--- src/rtl/pipelined_adder_pkg.sv ---
// Shared types and configuration helpers for the pipelined add/subtract unit.
package pipelined_adder_pkg;

  localparam int unsigned DEF_WIDTH  = 8;
  localparam int unsigned DEF_STAGES = 2;

  // Per-stage control flags travelling alongside the data registers.
  typedef struct packed {
    logic valid;
    logic carry;
    logic ovf;
  } stage_ctl_t;

  function automatic bit cfg_ok(input int unsigned width, input int unsigned stages);
    return (width >= 2) && (stages >= 1) && (stages <= width) && ((width % stages) == 0);
  endfunction

endpackage

--- src/rtl/pipelined_adder_add_slice.sv ---
// SW-bit ripple adder slice; each full adder is two half adders plus an OR.
module pipelined_adder_add_slice #(
  parameter int unsigned SW = 4
) (
  input  logic [SW-1:0] a,
  input  logic [SW-1:0] b,
  input  logic          ci,
  output logic [SW-1:0] s,
  output logic          co,
  output logic          cm
);

  logic [SW:0] c;

  assign c[0] = ci;

  for (genvar i = 0; i < SW; i++) begin : g_fa
    logic p;
    logic g1;
    logic g2;

    pipelined_adder_ha u_ha0 (.a(a[i]), .b(b[i]), .s(p),    .c(g1));
    pipelined_adder_ha u_ha1 (.a(p),    .b(c[i]), .s(s[i]), .c(g2));

    assign c[i+1] = g1 | g2;
  end

  assign co = c[SW];
  // Carry into the slice MSB; combined with co it yields signed overflow.
  assign cm = c[SW-1];

endmodule

--- src/rtl/pipelined_adder_ha.sv ---
// One-bit half adder: the primitive every full adder in the slice is built from.
module pipelined_adder_ha (
  input  logic a,
  input  logic b,
  output logic s,
  output logic c
);

  assign s = a ^ b;
  assign c = a & b;

endmodule

--- src/rtl/pipelined_adder.sv ---
// Skewed STAGES-deep add/subtract pipeline with a single global advance enable.
module pipelined_adder
  import pipelined_adder_pkg::*;
#(
  parameter int unsigned WIDTH  = DEF_WIDTH,
  parameter int unsigned STAGES = DEF_STAGES
) (
  input  logic             clk,
  input  logic             rst,
  input  logic             in_valid,
  output logic             in_ready,
  input  logic [WIDTH-1:0] a,
  input  logic [WIDTH-1:0] b,
  input  logic             cin,
  input  logic             sub,
  output logic             out_valid,
  input  logic             out_ready,
  output logic [WIDTH-1:0] sum,
  output logic             cout,
  output logic             ovf
);

  localparam int unsigned SW = WIDTH / STAGES;

  if (!cfg_ok(WIDTH, STAGES)) begin : g_cfg_err
    $error("pipelined_adder: need WIDTH >= 2, 1 <= STAGES <= WIDTH, WIDTH %% STAGES == 0");
  end

  logic             adv;
  logic [WIDTH-1:0] x_a [STAGES];
  logic [WIDTH-1:0] x_b [STAGES];
  logic [WIDTH-1:0] x_s [STAGES];
  logic [WIDTH-1:0] n_s [STAGES];
  logic             x_v [STAGES];
  logic             x_c [STAGES];
  logic [SW-1:0]    ss  [STAGES];
  logic             co  [STAGES];
  logic             cm  [STAGES];
  logic [WIDTH-1:0] r_a [STAGES];
  logic [WIDTH-1:0] r_b [STAGES];
  logic [WIDTH-1:0] r_s [STAGES];
  stage_ctl_t       r_ctl [STAGES];

  // The whole pipe moves together whenever the output slot is free or draining.
  assign adv      = !out_valid || out_ready;
  assign in_ready = adv;

  for (genvar k = 0; k < STAGES; k++) begin : g_stage
    localparam logic [WIDTH-1:0] MASK = WIDTH'({SW{1'b1}}) << (k * SW);

    // Stage 0 takes the operands (B pre-inverted for subtract), later stages their predecessor.
    if (k == 0) begin : g_first
      assign x_a[k] = a;
      assign x_b[k] = sub ? ~b : b;
      assign x_c[k] = sub | cin;
      assign x_v[k] = in_valid;
      assign x_s[k] = '0;
    end else begin : g_next
      assign x_a[k] = r_a[k-1];
      assign x_b[k] = r_b[k-1];
      assign x_c[k] = r_ctl[k-1].carry;
      assign x_v[k] = r_ctl[k-1].valid;
      assign x_s[k] = r_s[k-1];
    end

    pipelined_adder_add_slice #(.SW(SW)) u_slice (
      .a  (x_a[k][k*SW +: SW]),
      .b  (x_b[k][k*SW +: SW]),
      .ci (x_c[k]),
      .s  (ss[k]),
      .co (co[k]),
      .cm (cm[k])
    );

    assign n_s[k] = (x_s[k] & ~MASK) | (WIDTH'(ss[k]) << (k * SW));
  end

  // Stage registers; the last one doubles as the output register.
  always_ff @(posedge clk or posedge rst) begin
    if (rst) begin
      for (int k = 0; k < STAGES; k++) begin
        r_a[k]   <= '0;
        r_b[k]   <= '0;
        r_s[k]   <= '0;
        r_ctl[k] <= '0;
      end
    end else if (adv) begin
      for (int k = 0; k < STAGES; k++) begin
        r_a[k]         <= x_a[k];
        r_b[k]         <= x_b[k];
        r_s[k]         <= n_s[k];
        r_ctl[k].valid <= x_v[k];
        r_ctl[k].carry <= co[k];
        r_ctl[k].ovf   <= co[k] ^ cm[k];
      end
    end
  end

  assign out_valid = r_ctl[STAGES-1].valid;
  assign sum       = r_s[STAGES-1];
  assign cout      = r_ctl[STAGES-1].carry;
  assign ovf       = r_ctl[STAGES-1].ovf;

endmodule

--- config.mk ---
export PLATFORM = asap7
export DESIGN_NAME = pipelined_adder
export DESIGN_NICKNAME = d
export VERILOG_FILES = /design/src/rtl/pipelined_adder_pkg.sv /design/src/rtl/pipelined_adder_add_slice.sv /design/src/rtl/pipelined_adder_ha.sv /design/src/rtl/pipelined_adder.sv
export SDC_FILE = /design/constraint.sdc
export NUM_CORES = 1
export LEC_CHECK = 0
export BUFFER_PORTS_ARGS = -buffer_cell BUFx2_ASAP7_75t_R
export CORE_ASPECT_RATIO = 2
export CORE_UTILIZATION = 40
export CORNER = TC
export DETAILED_ROUTE_END_ITERATION = 10
export GPL_TIMING_DRIVEN = 0
export REMOVE_ABC_BUFFERS = 1
export SLEW_MARGIN = 20
export SYNTH_ARGS = -nofsm -noshare
export SYNTH_HDL_FRONTEND = slang
export SYNTH_HIERARCHICAL = 1
export SYNTH_MINIMUM_KEEP_SIZE = 0
export SYNTH_SLANG_ARGS = --single-unit
--- constraint.sdc ---
# times in ps, capacitances in fF
create_clock -name clk -period 410 [get_ports clk]
set_clock_uncertainty 20 [all_clocks]
set_input_delay 20.5 -clock clk [delete_from_list [all_inputs] [get_ports clk]]
set_output_delay 20.5 -clock clk [all_outputs]
set_load 1 [all_outputs]
==> results of run 1 <==
## final timing paths
path / start / endpoint / slack (ps) / cells after the start
worst max-delay path: r_b[12] / ovf / 33 / 12
worst min-delay path: cin / r_s[8] / 6 / 5
worst max register to register: r_b[12] / ovf / 33 / 12
worst min register to register: r_ctl[5] / out_valid / 34 / 1
max in group asynchronous: rst / r_ctl[5] / 323 / 3
min in group asynchronous: rst / r_a[15] / 10 / 3
## metal layers
layer,global-route usage,wire length (µm),share of wire,up-vias
M1,-,-,-,600
M2,0.0851,115,0.33,792
M3,0.116,198,0.56,53
M4,0.0179,24,0.068,20
M5,0.0233,14,0.040,0
M6,0,0,0,0
M7,0,0,0,-
## state kept, by name, indices dropped and copies added, names as in the netlist
register,flops
out_valid,1
ovf,1
r_ctl,2
r_a,4
r_s,4
cout,1
sum,8
r_b,4
## kinds of logic after synthesis
logic type,after synthesis,share of synthesized area
xor gates and xnor gates,25,0.175
other,1,0.00181
DFF,25,0.392
AOI/OAI and AO/OA,43,0.184
and+or+nand+nor,32,0.147
buffers and inverters,36,0.100
## cells in the mapped netlist
cell and instances:
XOR2x2 4, BUFx6f 7, BUFx2 1, NOR2x2 1, OR2x2 1, OA21x2 19
INVx3 1, AND2x2 16, DFFASRHQNx1 25, OAI21x1 9, TIEHIx1 1, OR2x6 8
AO21x2 11, BUFx4f 1, XOR2x1 16, AO21x1 4, INVx1 26, NAND2x1 1
XNOR2x2 5, OR3x1 5
## critical path: cells and delay by family (launching register included)
family / cells / cell delay, ps
DFF: 1 / 62
AOI/OAI and AO/OA: 1 / 11
buffers and inverters: 1 / 17
xor gates and xnor gates: 2 / 58
and+or+nand+nor: 8 / 190
## power by group through the flow
stage / combinational (W) / clock [W] / sequential, W
after global routing: 0.000148 / 0.0000394 / 0.000105
final: 0.000140 / 0.0000367 / 0.000103
after global placement: 0.000133 / 0 / 0.000107
after CTS: 0.000141 / 0.0000379 / 0.000103
after floorplan: 0.000109 / 0 / 0.000105
after detailed placement: 0.000134 / 0 / 0.000107
## layout make-up
cell class / instances / area [µm²] / area share
Multi-Input combinational cell: 100 / 12.3 / 0.396
Sequential cell: 25 / 9.48 / 0.306
Timing Repair Buffer: 57 / 4.23 / 0.136
Tap cell: 80 / 2.33 / 0.0753
Inverter: 27 / 1.21 / 0.0391
Tie cell: 25 / 1.09 / 0.0353
Clock buffer: 4 / 0.379 / 0.0122
## what timing repair did
action	CTS	global route
hold endpoints to repair	34	0
hold buffers	23	0
setup endpoints to repair	1	0
setup buffers	1	0
## metrics by stage
| step | setup slack (ps) | utilization |
|---|---|---|
| floorplan | 39.1 | - |
| global placement | 33.9 | 0.489 |
| detailed placement | 32.9 | 0.489 |
| CTS | 32.2 | 0.526 |
| global route | 25.9 | 0.526 |
| finish | 33.1 | 0.526 |
==> reports/metrics.yaml, run 1 <==
timing:
  slew_headroom: 0.349
  fin_crit_sh: 0.919
  period_needed_ps: 377
  worstMarginPinSlew_ps: 208
  setup_tns_ps: 0
  hold_viol: 0
  rsz0062_at_grt: "false"
  setup_viol_count_final: 0
  fmax_mhz: 2650
  slew_viol_final: 0
  hold_ws_ps: 5.71
synthesis:
  ys_types: 20
  synth_cells: 162
  synth_area_leaders: "DFFASRHQNx1 39%, XOR2x1 12%, OA21x2 8.0%, AND2x2 5.8%, OR2x6 5.8%"
  synth_largest_area_cell: "DFFASRHQNx1"
  synth_top_area_share: 0.392
  synthesis.area_um2: 24.2
  seq_area_frac_synth: 0.392
  yosys_register_bits: 25
  avgSynthCellArea_um2: 0.149
  synth_warnings: 50
power:
  p_sw_w: 0.0000876
  seqPwrFrac: 0.369
  power_frac_comb: 0.500
  swShare: 0.314
  p_per_area_mw_per_mm2: 9020
  p_leak_nw: 20.4
  peakVddDrop_uv: 4170
  power_frac_clock: 0.131
  internal_power_w: 0.000192
  power_w: 0.000280
route:
  drcViolationCount: 0
  wl_per_cell_um: 1.11
  ant_nets: 0
  postRouteWirelength_um: 353
  avgViaCountPerCell: 4.61
  dr_total_vias: 1465
  first_iter_violations: 8
  firstDrtPassIters: 3
floorplanning:
  dieArea_um2: 97.5
  die_y_um: 13
  initial_utilization: 0.411
  die_x_um: 7.50
  io_pins: 34
  fp.coreArea_um2: 58.9
  rows: 40
layout:
  postLayoutCellArea_um2: 31.0
  syn_to_final_growth_pct: 28.0
  drive_above_1_share: 0.534
  nets: 261
  fillers: 354
  n_antenna_cell: 0
  final_common_cell: "BUFx2"
  instances_no_fill: 318
  mostFrequentLayoutCells: "57 x BUFx2, 26 x INVx1, 25 x DFFASRHQNx1, 25 x TIEHIx1, 19 x OA21x2"
global_routing:
  grt_usage: 0.0502
  grt_pass1_wl_um: 635
  grt_pass1_vias: 1517
  grt.overflow.total: 0
  grt_max_degree: 26
clock_tree:
  cts-buffers-inserted: 3
  htree_levels: 1
  clock-sinks: 25
  cts_tree: "done"
  root_buffer: "BUFx4"
  post_cts_resized: 0
  clk_latency_ps: 54
  clkTransAtPathRegs_ps: 25
  clk_path_buf_depth: 2
run_status:
  status: "complete, no violations"
critical_path:
  worstSetupStartpointType: "flip-flop"
  critical-path-max-stage-delay_ps: 62
  worstPathCellList: "INVx1 > XOR2x1 > AND2x2 > OR2x6 > AND2x2 > OR2x6 > AND2x2 > OR2x6 > AND2x2 > OR2x6 > XNOR2x2 > OAI21x1"
  cp.required_ps: 427
  crit_type: "reg2reg"
  arrival_ps: 394
  endpoint_kind: "flip-flop"
  slowest_stage: "DFFASRHQNx1"
  crit_path_max_fanout: 3
flow_run:
  drv_cap: 0
placement:
  placed_cell_area_um2: 28.8
  hpwl_um: 257
  io_buffers: 33
  gp_congestion: 0.494
  dpl.cell_count: 290
min_path:
  hp-class: "in2reg"
Note: power is estimated with default switching activity, not from simulation.
==> run 2: changes to the inputs <==
--- a/config.mk
+++ b/config.mk
@@ -11,7 +11,9 @@
 export CORNER = TC
 export DETAILED_ROUTE_END_ITERATION = 10
 export GPL_TIMING_DRIVEN = 0
+export RECOVER_POWER = 50
 export REMOVE_ABC_BUFFERS = 1
+export SKIP_CTS_REPAIR_TIMING = 1
 export SLEW_MARGIN = 20
 export SYNTH_ARGS = -nofsm -noshare
 export SYNTH_HDL_FRONTEND = slang
==> run 2 against run 1 <==
Via count down 0.14%. Non-clock buffer count unchanged. Final area unchanged. Worst setup slack got worse by 0.11 ps. Die area stayed put. Register-to-register slack is essentially flat. Combinational power about the same. Flip-flop and latch count unchanged. Critical path depth stayed put. Worst hold slack lost 0.14 ps. First-iteration DRC count is 88% higher.
==> reports/metrics.yaml, run 2 (synthesis gave the netlist of run 1 again) <==
min_path:
  hp-class: "in2reg"
  hold_end: "r_s[8]"
  min-delay-start: "cin"
  whs_path_depth: 5  # unchanged
timing:
  setup_tns_ps: 0  # unchanged
  hold_viol: 0  # unchanged
  slew_headroom: 0.341  # -0.00879
  period_needed_ps: 377  # +0.112 ps
  slew_viol_final: 0  # unchanged
  setup_viol_count_final: 0  # unchanged
  fin_crit_sh: 0.920  # about the same
  rsz0062_at_grt: "false"
  fmax_mhz: 2650  # about the same
  worstMarginPinSlew_ps: 211  # +2.81 ps
critical_path:
  r2r_end: "ovf"
  crit_path_max_fanout: 3  # unchanged
  rr_startpoint: "r_b[12]"
  path_delay_family: "simple AND/OR/NAND/NOR gates"
  arrival_ps: 394  # about the same
  crit_buf_inv: 1  # unchanged
  cp.required_ps: 427  # about the same
  worstPathCellList: "INVx1 > XOR2x1 > AND2x2 > OR2x6 > AND2x2 > OR2x6 > AND2x2 > OR2x6 > AND2x2 > OR2x6 > XNOR2x2 > OAI21x1"
  r2r_slack_ps: 33  # about the same
  endpoint_kind: "flip-flop"
  slowest_stage: "DFFASRHQNx1"
  critical-path-max-stage-delay_ps: 62  # about the same
  crit_type: "reg2reg"
  rr_worst_depth: 12  # unchanged
  worstSetupStartpointType: "flip-flop"
floorplanning:
  io_pins: 34  # unchanged
  fp.coreArea_um2: 58.9  # unchanged
  rows: 40  # unchanged
  initial_utilization: 0.411  # unchanged
  die_y_um: 13  # unchanged
  die_x_um: 7.50  # unchanged
  dieArea_um2: 97.5  # unchanged
power:
  peakVddDrop_uv: 4170  # -0.11%
  swShare: 0.314  # about the same
  seqPwrFrac: 0.369  # about the same
  p_leak_nw: 20.4  # unchanged
  power_frac_comb: 0.500  # about the same
  power_frac_clock: 0.131  # about the same
  internal_power_w: 0.000192  # about the same
  p_sw_w: 0.0000877  # about the same
  power_w: 0.000280  # about the same
  p_per_area_mw_per_mm2: 9020  # about the same
clock_tree:
  cts-buffers-inserted: 3  # unchanged
  clk_latency_ps: 54  # about the same
  clk_path_buf_depth: 2  # unchanged
  clkTransAtPathRegs_ps: 25  # about the same
  root_buffer: "BUFx4"
  htree_levels: 1  # unchanged
  clock-sinks: 25  # unchanged
  cts_tree: "done"
route:
  firstDrtPassIters: 3  # unchanged
  drcViolationCount: 0  # unchanged
  ant_nets: 0  # unchanged
  dr_total_vias: 1463  # -0.14%
  avgViaCountPerCell: 4.60  # -0.14%
  first_iter_violations: 15  # +7
  wl_m2_um: 119  # +3.5%
  m3WireLength_um: 196  # -1.0%
  wl_per_cell_um: 1.11  # -0.28%
  wl_m4_um: 22  # -8.3%
  postRouteWirelength_um: 352  # -0.28%
global_routing:
  grt_pass1_wl_um: 585  # -7.9%
  grt_max_degree: 27  # +3.8%
  grt_usage: 0.0466  # -0.00357
  grt.overflow.total: 0  # unchanged
  grt_pass1_vias: 1396  # -8.0%
layout:
  instances_no_fill: 318  # unchanged
  fillers: 358  # +1.1%
  nets: 261  # unchanged
  syn_to_final_growth_pct: 28.0  # unchanged
  n_antenna_cell: 0  # unchanged
  final_util: 0.526  # unchanged
  mostFrequentLayoutCells: "57 x BUFx2, 26 x INVx1, 25 x DFFASRHQNx1, 25 x TIEHIx1, 19 x OA21x2"
  regArea_um2: 9.48  # unchanged
  drive_above_1_share: 0.534  # unchanged
  largest_register_ffs: 8  # unchanged
  final_common_cell: "BUFx2"
  multi_input_area_um2: 12.3  # unchanged
run_status:
  status: "complete, no violations"
placement:
  gp_congestion: 0.494  # unchanged
  dpl.cell_count: 290  # unchanged
  io_buffers: 33  # unchanged
  hpwl_um: 257  # unchanged
flow_run:
  drv_cap: 0  # unchanged
## run 2: cell counts in the layout (fill, tap and decap cells not counted)
No cell type changed its count.
## run 2: final cells by class
class	instances	area share
multi-input combinational	100	0.396
tap	80	0.0753
clock buffer	4	0.0122
inverter	27	0.0391
tie	25	0.0353
timing repair buffer	57	0.136
sequential	25	0.306
## run 2: worst min-delay path, delay by kind of cell
kind	cells	cell delay (ps)
compound gates	2	35
simple gates	1	19
buf+inv	1	13
xor+xnor	1	9
## run 2: per-layer routing
layer / vias to the layer above / share of wire / global-route usage
M4: 20 / 0.063 / 0.0188
M1: 599 / - / -
M2: 801 / 0.34 / 0.0767
M3: 43 / 0.56 / 0.107
M5: 0 / 0.040 / 0.0233
M7: - / 0 / 0
M6: 0 / 0 / 0
## run 2: through the flow
stage	setup slack (ps)	instance area (µm²)	hold WS, ps
3_3_place_gp	33.9	28.8	34.7
2_1_floorplan	39.1	24.0	10.9
3_5_place_dp	32.9	28.8	34.7
5_1_grt	25.9	31.0	5.73
4_1_cts	-2.96	29.2	-28.6
6_report	33.0	31.0	5.57
## run 2: how the worst max path moves through the flow
stage / from / end / slack (ps) / cells after the start
3_5_place_dp: sub / r_ctl[4] / 33 / 13
2_1_floorplan: r_b[12] / ovf / 39 / 12
3_3_place_gp: sub / r_ctl[4] / 34 / 13
5_1_grt: r_b[12] / ovf / 26 / 12
6_report: r_b[12] / ovf / 33 / 12
4_1_cts: out_valid / in_ready / -3 / 3
## run 2: power by group through the flow
stage / clock, W / combinational, W / sequential, W
floorplan: 0 / 0.000109 / 0.000105
finish: 0.0000368 / 0.000140 / 0.000103
CTS: 0.0000379 / 0.000134 / 0.000105
global route: 0.0000394 / 0.000148 / 0.000105
global placement: 0 / 0.000133 / 0.000107
detailed placement: 0 / 0.000134 / 0.000107
